`config.mk`:
```
export PLATFORM = ihp-sg13g2
export DESIGN_NAME = readout_sched
export DESIGN_NICKNAME = d
export VERILOG_FILES = /design/src/rtl/readout_sched_pkg.sv /design/src/rtl/readout_sched_lsb_pick.sv /design/src/rtl/readout_sched.sv
export SDC_FILE = /design/constraint.sdc
export NUM_CORES = 1
export LEC_CHECK = 0
export BUFFER_PORTS_ARGS = -buffer_cell sg13g2_buf_2
export CAP_MARGIN = 15
export CORE_ASPECT_RATIO = 1.25
export CORE_MARGIN = 20
export CORE_UTILIZATION = 50
export CTS_CLUSTER_DIAMETER = 200
export CTS_CLUSTER_SIZE = 4
export DETAILED_ROUTE_END_ITERATION = 6
export MAX_ROUTING_LAYER = Metal4
export PLACE_DENSITY_LB_ADDON = 0.2
export SYNTH_ARGS = -nofsm -noshare
export SYNTH_HDL_FRONTEND = slang
export SYNTH_SLANG_ARGS = --single-unit
```
`constraint.sdc`:
```
create_clock -name CK50 -period 1.5 [get_ports CK50]
set_clock_uncertainty 0.1 [all_clocks]
set_input_delay 0.075 -clock CK50 [delete_from_list [all_inputs] [get_ports CK50]]
set_output_delay 0.075 -clock CK50 [all_outputs]
set_load 0.1 [all_outputs]
```
`src/rtl/readout_sched_pkg.sv`:
```
// Shared types and default widths for the end-of-spill readout scheduler.
package readout_sched_pkg;

  localparam int unsigned CHAN_DEF = 8;
  localparam int unsigned NW_DEF   = 12;
  localparam int unsigned OFFW     = 16;

  typedef enum logic [2:0] {
    S_IDLE  = 3'd0,
    S_DELAY = 3'd1,
    S_ARM   = 3'd2,
    S_HDR   = 3'd3,
    S_READ  = 3'd4,
    S_NEXT  = 3'd5,
    S_DONE  = 3'd6
  } state_t;

endpackage

```
`src/rtl/readout_sched_lsb_pick.sv`:
```
// Lowest-set-bit index of a vector plus a non-empty flag (purely combinational).
module lsb_pick #(
  parameter int unsigned N = 8,
  parameter int unsigned W = $clog2(N)
) (
  input  logic [N-1:0] vec,
  output logic [W-1:0] idx_c,
  output logic         any_c
);

  // Scan from the top so the lowest set bit is the last one to win.
  always_comb begin
    idx_c = '0;
    any_c = 1'b0;
    for (int i = int'(N) - 1; i >= 0; i--) begin
      if (vec[i]) begin
        idx_c = W'(i);
        any_c = 1'b1;
      end
    end
  end

endmodule

```
`src/rtl/readout_sched.sv`:
```
// Sequences one multi-channel ADC readout per end-of-spill: delay, arm, then
// header plus samples for each enabled channel, lowest index first.
module readout_sched
  import readout_sched_pkg::*;
#(
  parameter int unsigned CHAN = CHAN_DEF,
  parameter int unsigned SELW = $clog2(CHAN),
  parameter int unsigned NW   = NW_DEF
) (
  input  logic            CK50,
  input  logic            RST,
  input  logic            EOS,
  input  logic            ZYNQ_RD_EN,
  input  logic [CHAN-1:0] chan_mask,
  input  logic [OFFW-1:0] offset,
  input  logic [NW-1:0]   how_many,
  input  logic [CHAN-1:0] RODONE_n,
  output logic [CHAN-1:0] trigger,
  output logic [CHAN-1:0] rd_request,
  output logic [SELW-1:0] sel,
  output logic            hdr_valid,
  output logic            data_valid,
  output logic            busy,
  output logic            done,
  output logic            eos_missed
);

  state_t          state_q, state_d;
  logic [OFFW-1:0] cnt_q, cnt_d;
  logic [NW-1:0]   wcnt_q, wcnt_d, wcnt_inc;
  logic [NW-1:0]   hm_q, hm_d;
  logic [CHAN-1:0] pend_q, pend_d, rest;
  logic [CHAN-1:0] trig_d;
  logic [SELW-1:0] sel_d, arm_idx, next_idx;
  logic            arm_any, next_any;
  logic            eos_low_q, eos_low_d;
  logic            missed_d;

  // Channels still pending once the current one is retired.
  assign rest     = pend_q & ~(CHAN'(1) << sel_q_ext());
  assign wcnt_inc = wcnt_q + NW'(1);

  function automatic int unsigned sel_q_ext();
    return int'(sel);
  endfunction

  lsb_pick #(.N(CHAN), .W(SELW)) u_pick_arm (
    .vec   (pend_q),
    .idx_c (arm_idx),
    .any_c (arm_any)
  );

  lsb_pick #(.N(CHAN), .W(SELW)) u_pick_next (
    .vec   (rest),
    .idx_c (next_idx),
    .any_c (next_any)
  );

  // Next-state, datapath updates and the same-cycle sample pop.
  always_comb begin
    state_d    = state_q;
    cnt_d      = cnt_q;
    wcnt_d     = wcnt_q;
    hm_d       = hm_q;
    pend_d     = pend_q;
    trig_d     = trigger;
    sel_d      = sel;
    eos_low_d  = eos_low_q;
    missed_d   = eos_missed | (EOS && (state_q != S_IDLE) && (state_q != S_DONE));
    rd_request = '0;

    unique case (state_q)
      S_IDLE: begin
        // EOS must be seen low here before a new high level can start a readout.
        if (!EOS) begin
          eos_low_d = 1'b1;
        end else if (eos_low_q && (chan_mask != '0)) begin
          eos_low_d = 1'b0;
          pend_d    = chan_mask;
          hm_d      = how_many;
          cnt_d     = offset;
          state_d   = (offset == '0) ? S_ARM : S_DELAY;
        end
      end

      S_DELAY: begin
        cnt_d = cnt_q - OFFW'(1);
        if (cnt_q <= OFFW'(1)) begin
          state_d = S_ARM;
        end
      end

      S_ARM: begin
        trig_d  = pend_q;
        sel_d   = arm_idx;
        state_d = arm_any ? S_HDR : S_DONE;
      end

      S_HDR: begin
        if (ZYNQ_RD_EN) begin
          wcnt_d  = '0;
          state_d = (hm_q == '0) ? S_NEXT : S_READ;
        end
      end

      S_READ: begin
        rd_request[sel] = ZYNQ_RD_EN;
        if (ZYNQ_RD_EN) begin
          wcnt_d = wcnt_inc;
          if (wcnt_inc == hm_q) begin
            state_d = S_NEXT;
          end
        end
        if (!RODONE_n[sel]) begin
          state_d = S_NEXT;
        end
      end

      S_NEXT: begin
        pend_d[sel] = 1'b0;
        trig_d[sel] = 1'b0;
        sel_d       = next_idx;
        state_d     = next_any ? S_HDR : S_DONE;
      end

      S_DONE: begin
        state_d = S_IDLE;
      end

      default: begin
        state_d = S_IDLE;
      end
    endcase
  end

  // State, datapath and registered status outputs.
  always_ff @(posedge CK50) begin
    if (RST) begin
      state_q    <= S_IDLE;
      cnt_q      <= '0;
      wcnt_q     <= '0;
      hm_q       <= '0;
      pend_q     <= '0;
      eos_low_q  <= 1'b0;
      trigger    <= '0;
      sel        <= '0;
      hdr_valid  <= 1'b0;
      data_valid <= 1'b0;
      busy       <= 1'b0;
      done       <= 1'b0;
      eos_missed <= 1'b0;
    end else begin
      state_q    <= state_d;
      cnt_q      <= cnt_d;
      wcnt_q     <= wcnt_d;
      hm_q       <= hm_d;
      pend_q     <= pend_d;
      eos_low_q  <= eos_low_d;
      trigger    <= trig_d;
      sel        <= sel_d;
      hdr_valid  <= (state_d == S_HDR);
      data_valid <= (state_d == S_READ);
      busy       <= (state_d != S_IDLE);
      done       <= (state_d == S_DONE);
      eos_missed <= missed_d;
    end
  end

endmodule

```
==> results of run 1 <==
==> power breakdown <==
| part | switching [mW] | internal, mW |
|---|---|---|
| Sequential | 0.244 | 2.95 |
| Clock | 0.546 | 0.851 |
| Combinational | 1.36 | 0.990 |
==> sequential cells by signal, indices dropped and copies added (netlist names) <==
name and count:
hdr_valid 1, cnt_q 16, eos_missed 1, busy 1
eos_low_q 1, done 1, wcnt_q 12, trigger 8
sel 3, data_valid 1, hm_q 12, pend_q 8
state_q 3
==> final cells by class <==
cell class | instances | share of cell area
timing repair buffer | 189 | 0.192
tie | 68 | 0.0468
sequential | 68 | 0.317
inverter | 17 | 0.00895
clock buffer | 20 | 0.0392
multi-input combinational | 418 | 0.389
clock inverter | 12 | 0.00620
==> how the worst max path moves through the flow <==
stage,slack (ns),startpoint,endpoint,depth (start not counted)
6_report,0.05,cnt_q[6],cnt_q[13],6
5_1_grt,-0.01,state_q[1],rd_request[2],7
4_1_cts,0.01,sel[0],rd_request[1],6
3_5_place_dp,0.05,cnt_q[1],cnt_q[6],7
3_3_place_gp,0.09,cnt_q[1],cnt_q[6],7
2_1_floorplan,-0.12,state_q[1],rd_request[6],6
==> critical path: stages, from the launching register on <==
cell	delay [ns]
dfrbpq_1	0.21
or4_1	0.27
or4_1	0.20
nor3_2	0.17
a21oi_2	0.11
a21o_1	0.13
a221oi_1	0.14
==> layer usage <==
layer	track usage	wire, um	vias to the layer above
Metal5	-	0	-
Metal4	0.00751	1150	0
Metal3	0.127	7300	186
Metal2	0.246	10100	2094
Metal1	-	-	2397
==> through the flow <==
stage	utilization	power [mW]	hold WS, ns	instance area (sq um)	setup TNS (ns)
floorplan	-	4.82	0.0808	8510	-0.370
global placement	0.598	5.31	0.150	9180	0
detailed placement	0.598	5.36	0.154	9180	0
CTS	0.679	6.86	0.0788	10400	0
global route	0.687	7.29	0.100	10500	-0.0462
finish	0.687	6.95	0.0972	10500	0
==> logic make-up after synthesis <==
| group | count (synthesis) |
|---|---|
| buffers and inverters | 68 |
| AO/OA/AOI/OAI | 137 |
| other | 1 |
| XOR/XNOR | 7 |
| multiplexers | 9 |
| AND/OR/NAND/NOR | 265 |
| flip-flops | 68 |
==> what timing repair did <==
action / CTS / global route
setup endpoints to repair: 8 / 18
hold endpoints to repair: 47 / 0
pin swaps: 0 / 12
setup buffers: 2 / 7
hold buffers: 39 / 0
gates resized for setup: 19 / 18
==> layout by cell type, fill, tap and decap left out, types with 8 or more instances in the layout <==
cell and count:
a21oi_1 79, a221oi_1 8, a22oi_1 12, buf_1 67, buf_2 74, buf_8 25
dfrbpq_1 60, dfrbpq_2 8, dlygate4sd3_1 39, inv_1 28, mux2_1 9, nand2_1 58
nand2b_1 21, nand3_1 31, nand3b_1 8, nand4_1 14, nor2_1 38, nor2b_1 11
nor3_1 14, nor4_1 16, o21ai_1 34, or2_1 9, tiehi 68
==> impl_metrics.tcl, run 1 <==
set metrics [dict create \
    r2r_slack_ns 0.05 \
    power.density_mw_per_mm2 659 \
    cts_buffers 17 \
    fillers 786 \
    die_w_um 153 \
    stdcell_count 792 \
    drc 0 \
    dieArea_sq_mm 0.0277 \
    regToRegStartpoint "cnt_q[6]" \
    area_growth_pct 32.1 \
    yosys_warnings 1 \
    clock.fmax_ghz 0.688 \
    clockRootBuffer "buf_4" \
    synthTopCellsByArea "dfrbpq_1, a21oi_1, nand2_1" \
    synth_area_sq_mm 0.00798 \
    synthXorXnorAreaFrac 0.0127 \
    htree_levels 4 \
    vias 4677 \
    worstSetupEndpointType "register" \
    regArea_sq_mm 0.00335 \
    final-setup-viol-count 0 \
    critPathMaxFanout 4 \
    synthCells 555 \
    synth_top_area_frac 0.417 \
    hold_path_class "in -> reg" \
    post_drt_wl_per_cell_um 23.4 \
    hold-path-cell-count 6 \
    setup_slack_ns 0.0455 \
    dp_hpwl_um 14000 \
    grt_max_degree 17 \
    layout.nets 827 \
    core_sq_mm 0.0153 \
    drt_iter0_markers 337 \
    portBuffers 71 \
    relSlewSlack 0.895 \
    worst_r2r_path_depth 6 \
    clk_pin_slew_ns 0.04 \
    pre_cts_ws_ns 0.0457 \
    grt_use_total 0.127 \
    final_antenna_net_count 0 \
    p_leak_nw 361 \
    synth_most_common_cell "a21oi_1" \
    fin_crit_sh 0.970 \
    cts_buffer_depth 2 \
    grt_first_pass_wirelength_um 29300 \
    layout-drive-gt1-share 0.174 \
    gr-total-overflow 0 \
    hold_end "hdr_valid" \
    io_pins 72 \
    initial_core_util 0.520 \
    dieHeight_um 181 \
    drv_fanout 1 \
    worstMarginPinSlew_ns 0.264 \
    post-place-cells 712 \
    ys_ff_latch 68 \
    drt_wl_total_um 18500 \
    status "finished, violations left" \
    diodes 0 \
    routed_via_density 5.91 \
    rows 36 \
    cap_violations 0 \
    r2r-end "cnt_q[13]" \
    hold_viol 0 \
    crit_type "reg -> reg" \
    multi_input_area_sq_mm 0.00410 \
    grt_pass1_vias 4625 \
    antenna_found_initial 0 \
    synth_cell_types 38 \
    gp_congestion 0.651 \
    synth_commonest_cells "a21oi_1, dfrbpq_1, nand2_1, nor2_1, o21ai_1" \
    crit_arrival_ns 1.56 \
    yosysSeqAreaShare 0.417 \
    synth_flop_cell "dfrbpq_1" \
    cts.sinks 68 \
    ir_drop_uv 10500 \
    synthSimpleGateAreaFrac 0.305 \
    yosys.area.top_type "dfrbpq_1" \
    violations "fanout limit" \
    muxShareOfSynthArea 0.0205 \
    period_needed_ns 1.45 \
    worst-endpoint-required_ns 1.60 \
    postSynthAreaPerCell_sq_um 14.4 \
    first_pass_iters 4 \
    tap_cells 0 \
    slew_viol_final 0 \
    hold_start "RODONE_n[6]" \
    synth_comb_area_leader "simple AND/OR/NAND/NOR gates" \
    cp-start-kind "register" \
    synth_compound_area_frac 0.166 \
    clkLatencyLatePin_ns 0.34 \
    cts_tree "built" \
]
Power figures use the tool's default switching activity.
==> run 2: changes to the inputs <==
CORE_MARGIN = default   (was 20)
RECOVER_POWER = 25   (was default)
==> run 2 against run 1 <==
Against the previous run:
- combinational power about the same
- critical path depth up 1
- register-to-register slack about the same
- sequential cell count did not move
- highest routed layer unchanged
- clock power up 63%
- maximum frequency is 0.42% lower
- critical path type unchanged
- count of clock-buffer cells in the layout is 3 lower
- setup slack got worse by 0.0061 ns
- largest cell class unchanged
- the flow still finishes with violations (fanout limit)
==> impl_metrics.tcl, run 2 (synthesis gave the netlist of run 1 again) <==
set metrics [dict create \
    largestRegisters "cnt_q x16, hm_q x12, wcnt_q x12" \
    cap_violations 0 \
    vias 4678 \
    grt_pass1_vias 4611 \
    post_drt_wl_per_cell_um 23.0 \
    drt_wl_total_um 18200 \
    layout.nets 829 \
    p_leak_nw 383 \
    relSlewSlack 0.825 \
    portBuffers 71 \
    antenna_found_initial 0 \
    cp-start-kind "register" \
    fillers 767 \
    htree_levels 4 \
    hold_viol 0 \
    clockPowerShare 0.290 \
    drv_fanout 1 \
    drt_iter0_markers 256 \
    initial_core_util 0.508 \
    clk_pin_slew_ns 0.03 \
    hold_path_class "in -> reg" \
    max_stage_delay_ns 0.18 \
    worst-endpoint-required_ns 1.57 \
    gr-total-overflow 0 \
    seqPwrFrac 0.408 \
    worstSetupEndpointType "register" \
    dieArea_sq_mm 0.0261 \
    use_metal3 0.135 \
    drc 0 \
    comb_power_share 0.303 \
    critPathMaxFanout 8 \
    clockRootBuffer "buf_8" \
    r2r_slack_ns 0.04 \
    grt_first_pass_wirelength_um 29100 \
    violations "fanout limit" \
    ir_drop_uv 11600 \
    grt_max_degree 17 \
    rsz0062_at_grt "yes" \
    critical-path-slowest-cell "dfrbpq_2" \
    layout_commonest_cell "buf_1" \
    crit_arrival_ns 1.53 \
    worstMarginPinSlew_ns 0.440 \
    grtUsagemetal4 0.00420 \
    status "finished, violations left" \
    grt_use_total 0.135 \
    grt_use_metal2 0.265 \
    finalSetupTns_ns 0 \
    io_pins 72 \
    layout-drive-gt1-share 0.140 \
    p_sw_mw 2.29 \
    crit_type "reg -> reg" \
    power.density_mw_per_mm2 726 \
    first_pass_iters 4 \
    top_usage_layer "Metal2" \
    cts_tree "built" \
    dieHeight_um 176 \
    area_growth_pct 35.6 \
    die_w_um 148 \
    rows 37 \
    swShare 0.291 \
    final-setup-viol-count 0 \
    clock.fmax_ghz 0.685 \
    cts_buffers 17 \
    diodes 0 \
    slew_viol_final 0 \
    gp_congestion 0.627 \
    fin_crit_sh 0.974 \
    cts_buffer_depth 2 \
    core_sq_mm 0.0157 \
    cp_cell_sequence "buf_4 -> nand3_1 -> or2_1 -> a22oi_1 -> nand3b_1 -> a21oi_1 -> and4_1" \
    period_needed_ns 1.46 \
    regMostFlops "cnt_q" \
    largest_reg_flops 16 \
    worst_hold_slack_ns 0.0456 \
    tap_cells 0 \
    dp_hpwl_um 13800 \
    cts.sinks 68 \
    p_int_mw 5.57 \
    final_cell_mix "buf_1, a21oi_1, tiehi, nand2_1, dfrbpq_1" \
    clkLatencyLatePin_ns 0.29 \
    final_antenna_net_count 0 \
    routed_via_density 5.91 \
]
## run 2: cell types whose count changed in the layout (fill, tap and decap cells not counted), moves of 2 or more
cell	delta
buf_1	+21
buf_16	+16
buf_2	-24
buf_4	+3
buf_8	-16
nand2_1	+2
nand2_2	-2
## run 2: power by group through the flow
stage	sequential, mW	clock (mW)	combinational, mW
5_1_grt	3.24	2.40	2.60
4_1_cts	3.20	2.31	2.30
3_5_place_dp	3.22	0	2.19
3_3_place_gp	3.20	0	2.14
2_1_floorplan	3.28	0	1.54
6_report	3.21	2.28	2.38
## run 2: worst paths after layout
kind                   start         end  cells past startpoint
setup / recovery      sel[0]  data_valid                      7
hold / removal    ZYNQ_RD_EN   wcnt_q[1]                      5
setup reg to reg      sel[0]  data_valid                      7
hold reg to reg    eos_low_q   eos_low_q                      2
## run 2: what timing repair did
action / in CTS / in global routing
hold endpoints to repair: 41 / 0
setup buffers: 2 / 12
resized for setup: 10 / 14
pin swaps: 1 / 10
hold buffers: 38 / 0
endpoints found under the setup margin: 7 / 33
## run 2: per-stage QoR
stage / worst slack, ns / power, mW / area (sq um) / std cells / utilization
after floorplan: -0.122 / 4.82 / 8510 / 622 / -
after global placement: 0.0580 / 5.34 / 9210 / 710 / 0.586
after detailed placement: 0.0286 / 5.40 / 9210 / 710 / 0.586
after CTS: 0.00287 / 7.81 / 10700 / 779 / 0.682
after global routing: -0.0760 / 8.25 / 10800 / 791 / 0.689
final: 0.0394 / 7.86 / 10800 / 791 / 0.689
## run 2: layout make-up
cell class / count / area [sq um] / area share
multi-input cells: 418 / 4080 / 0.377
flip-flops and latches: 68 / 3350 / 0.309
repair buffers: 191 / 2000 / 0.185
clock buffers: 17 / 749 / 0.0692
tie cells: 68 / 494 / 0.0456
inverters: 17 / 94.3 / 0.00871
clock inverters: 12 / 65.3 / 0.00603
## run 2: per-layer routing
metal / wire, um / vias to the layer above
Metal3: 7160 / 181
Metal4: 1130 / 0
Metal1: - / 2405
Metal5: 0 / -
Metal2: 9910 / 2092
## run 2: worst max-delay path, delay by kind of cell, from the launching register on
kind	cells	cell delay, ns
AOI/OAI and AO/OA	2	0.30
buffers and inverters	1	0.11
DFF	1	0.18
and+or+nand+nor	4	0.64
==> run 3: changes to the inputs <==
CTS_BUF_LIST = sg13g2_buf_8   (was default)
==> run 3 against run 2 <==
Against the previous run:
- the run still ends with fanout limit unresolved
- sequential power hardly changed
- cell count is 0.13% higher
- routed wire length is 1.8% higher
- clock power is 39% lower
- hold slack better by 0.059 ns
- die area stayed put
- sequential cell count stayed put
- largest cell class unchanged
==> impl_metrics.tcl, run 3 (synthesis gave the netlist of run 1 again) <==
set metrics [dict create \
    fin_util 0.672 \
    htree_levels 4 \
    metal2_length_um 10100 \
    post_drt_wl_per_cell_um 23.4 \
    grt_pass1_vias 4662 \
    layout-drive-gt1-share 0.153 \
    rsz0062_at_grt "yes" \
    multi_input_area_sq_mm 0.00414 \
    portBuffers 71 \
    tap_cells 0 \
    routed_via_density 5.99 \
    cts_buffer_depth 2 \
    violations "fanout limit" \
    finalSetupTns_ns 0 \
    die_w_um 148 \
    p_leak_nw 387 \
    drc 0 \
    ir_drop_uv 7910 \
    gr-total-overflow 0 \
    io_pins 72 \
    max_stage_delay_ns 0.22 \
    worst-endpoint-required_ns 1.49 \
    hold_viol 0 \
    critPathMaxFanout 6 \
    gp_congestion 0.627 \
    final_antenna_net_count 0 \
    stdcell_count 792 \
    regMostFlops "cnt_q" \
    metal4_length_um 1220 \
    diodes 0 \
    worstMarginPinSlew_ns 0.439 \
    final_cell_mix "buf_1, a21oi_1, tiehi, dfrbpq_1, nand2_1" \
    drt_iter0_markers 268 \
    critical-path-slowest-cell "dfrbpq_1" \
    dieArea_sq_mm 0.0261 \
    rows 37 \
    cts_tree "built" \
    crit_type "reg -> reg" \
    fin_crit_sh 0.980 \
    grt_max_degree 17 \
    clkLatencyLatePin_ns 0.23 \
    cp_cell_sequence "nor4_1 -> nand4_1 -> buf_1 -> nand2b_1 -> a221oi_1 -> buf_2 -> or2_1 -> a21oi_1" \
    layout.nets 830 \
    drt_wl_total_um 18500 \
    core_sq_mm 0.0157 \
    largest_reg_flops 16 \
    path_buf_inv 2 \
    status "finished, violations left" \
    cp-start-kind "register" \
    area_growth_pct 32.2 \
    initial_core_util 0.508 \
    clk_pin_slew_ns 0.03 \
    grt_first_pass_wirelength_um 29400 \
    final-setup-viol-count 0 \
    first_pass_iters 4 \
    antenna_found_initial 0 \
    fillers 791 \
    layout_commonest_cell "buf_1" \
    period_needed_ns 1.47 \
    power_mw 7.02 \
    post-place-cells 710 \
    hold_path_class "in -> reg" \
    drv_fanout 1 \
    clock.fmax_ghz 0.681 \
    worst_hold_slack_ns 0.105 \
    relSlewSlack 0.825 \
    wl_metal3_um 7220 \
    regArea_sq_mm 0.00334 \
    dp_hpwl_um 13800 \
    largestRegisters "cnt_q x16, hm_q x12, wcnt_q x12" \
    cap_violations 0 \
    slew_viol_final 0 \
    crit_arrival_ns 1.46 \
    cts_buffers 17 \
    vias 4742 \
    power.density_mw_per_mm2 665 \
    crit_family "simple AND/OR/NAND/NOR gates" \
    clockRootBuffer "buf_8" \
    grt_use_total 0.136 \
    worstSetupEndpointType "register" \
    dieHeight_um 176 \
    cts.sinks 68 \
]
==> run 3: changes by cell type in the layout (fill, tap and decap cells not counted), moves of 2 or more <==
cell      delta
buf_16      -16
buf_1        -2
dfrbpq_2     -2
buf_8       +16
buf_2        +3
nor4_2       +4
nor3_2       +2
nor3_1       -2
nor4_1       -4
dfrbpq_1     +2
==> run 3: worst reg2reg max path, stage delays in order (launching register included) <==
cell and delay [ns]:
dfrbpq_1 0.22, nor4_1 0.22, nand4_1 0.22, buf_1 0.12, nand2b_1 0.04, a221oi_1 0.07, buf_2 0.12, or2_1 0.14
a21oi_1 0.09
==> run 3: final timing paths <==
path	start	endpoint	slack [ns]	cells after the start
max	cnt_q[3]	done	0.03	8
min	ZYNQ_RD_EN	wcnt_q[1]	0.10	5
max reg2reg	cnt_q[3]	done	0.03	8
min reg2reg	eos_low_q	eos_low_q	0.20	2
==> run 3: repair_timing <==
action / CTS / global route
gates resized for setup: 9 / 22
pin swaps: 0 / 17
endpoints found under the hold margin: 37 / 0
endpoints found under the setup margin: 7 / 46
cloned: 0 / 0
hold buffers: 38 / 0
setup buffers: 0 / 15
==> run 3: layout make-up <==
| cell class | count | area share |
|---|---|---|
| Multi-Input combinational cell | 418 | 0.393 |
| Sequential cell | 68 | 0.317 |
| Timing Repair Buffer | 192 | 0.191 |
| Tie cell | 68 | 0.0468 |
| Clock buffer | 17 | 0.0380 |
| Inverter | 17 | 0.00894 |
| Clock inverter | 12 | 0.00619 |
==> run 3: per-stage QoR <==
step / setup WS (ns) / area (sq um)
after floorplan: -0.122 / 8510
after detailed placement: 0.0286 / 9210
final: 0.0305 / 10600
after global placement: 0.0580 / 9210
after CTS: 0.0104 / 10300
after global routing: -0.0390 / 10600
==> run 3: where the power goes <==
part	internal, mW	switching [mW]
combinational	1.02	1.41
sequential	2.95	0.255
clock	0.847	0.537
total	4.82	2.20
==> run 3: metal layers <==
layer / share of wire / track usage / vias up
Metal4: 0.066 / 0.00315 / 0
Metal5: 0 / - / -
Metal3: 0.39 / 0.135 / 218
Metal2: 0.54 / 0.269 / 2122
Metal1: - / - / 2402
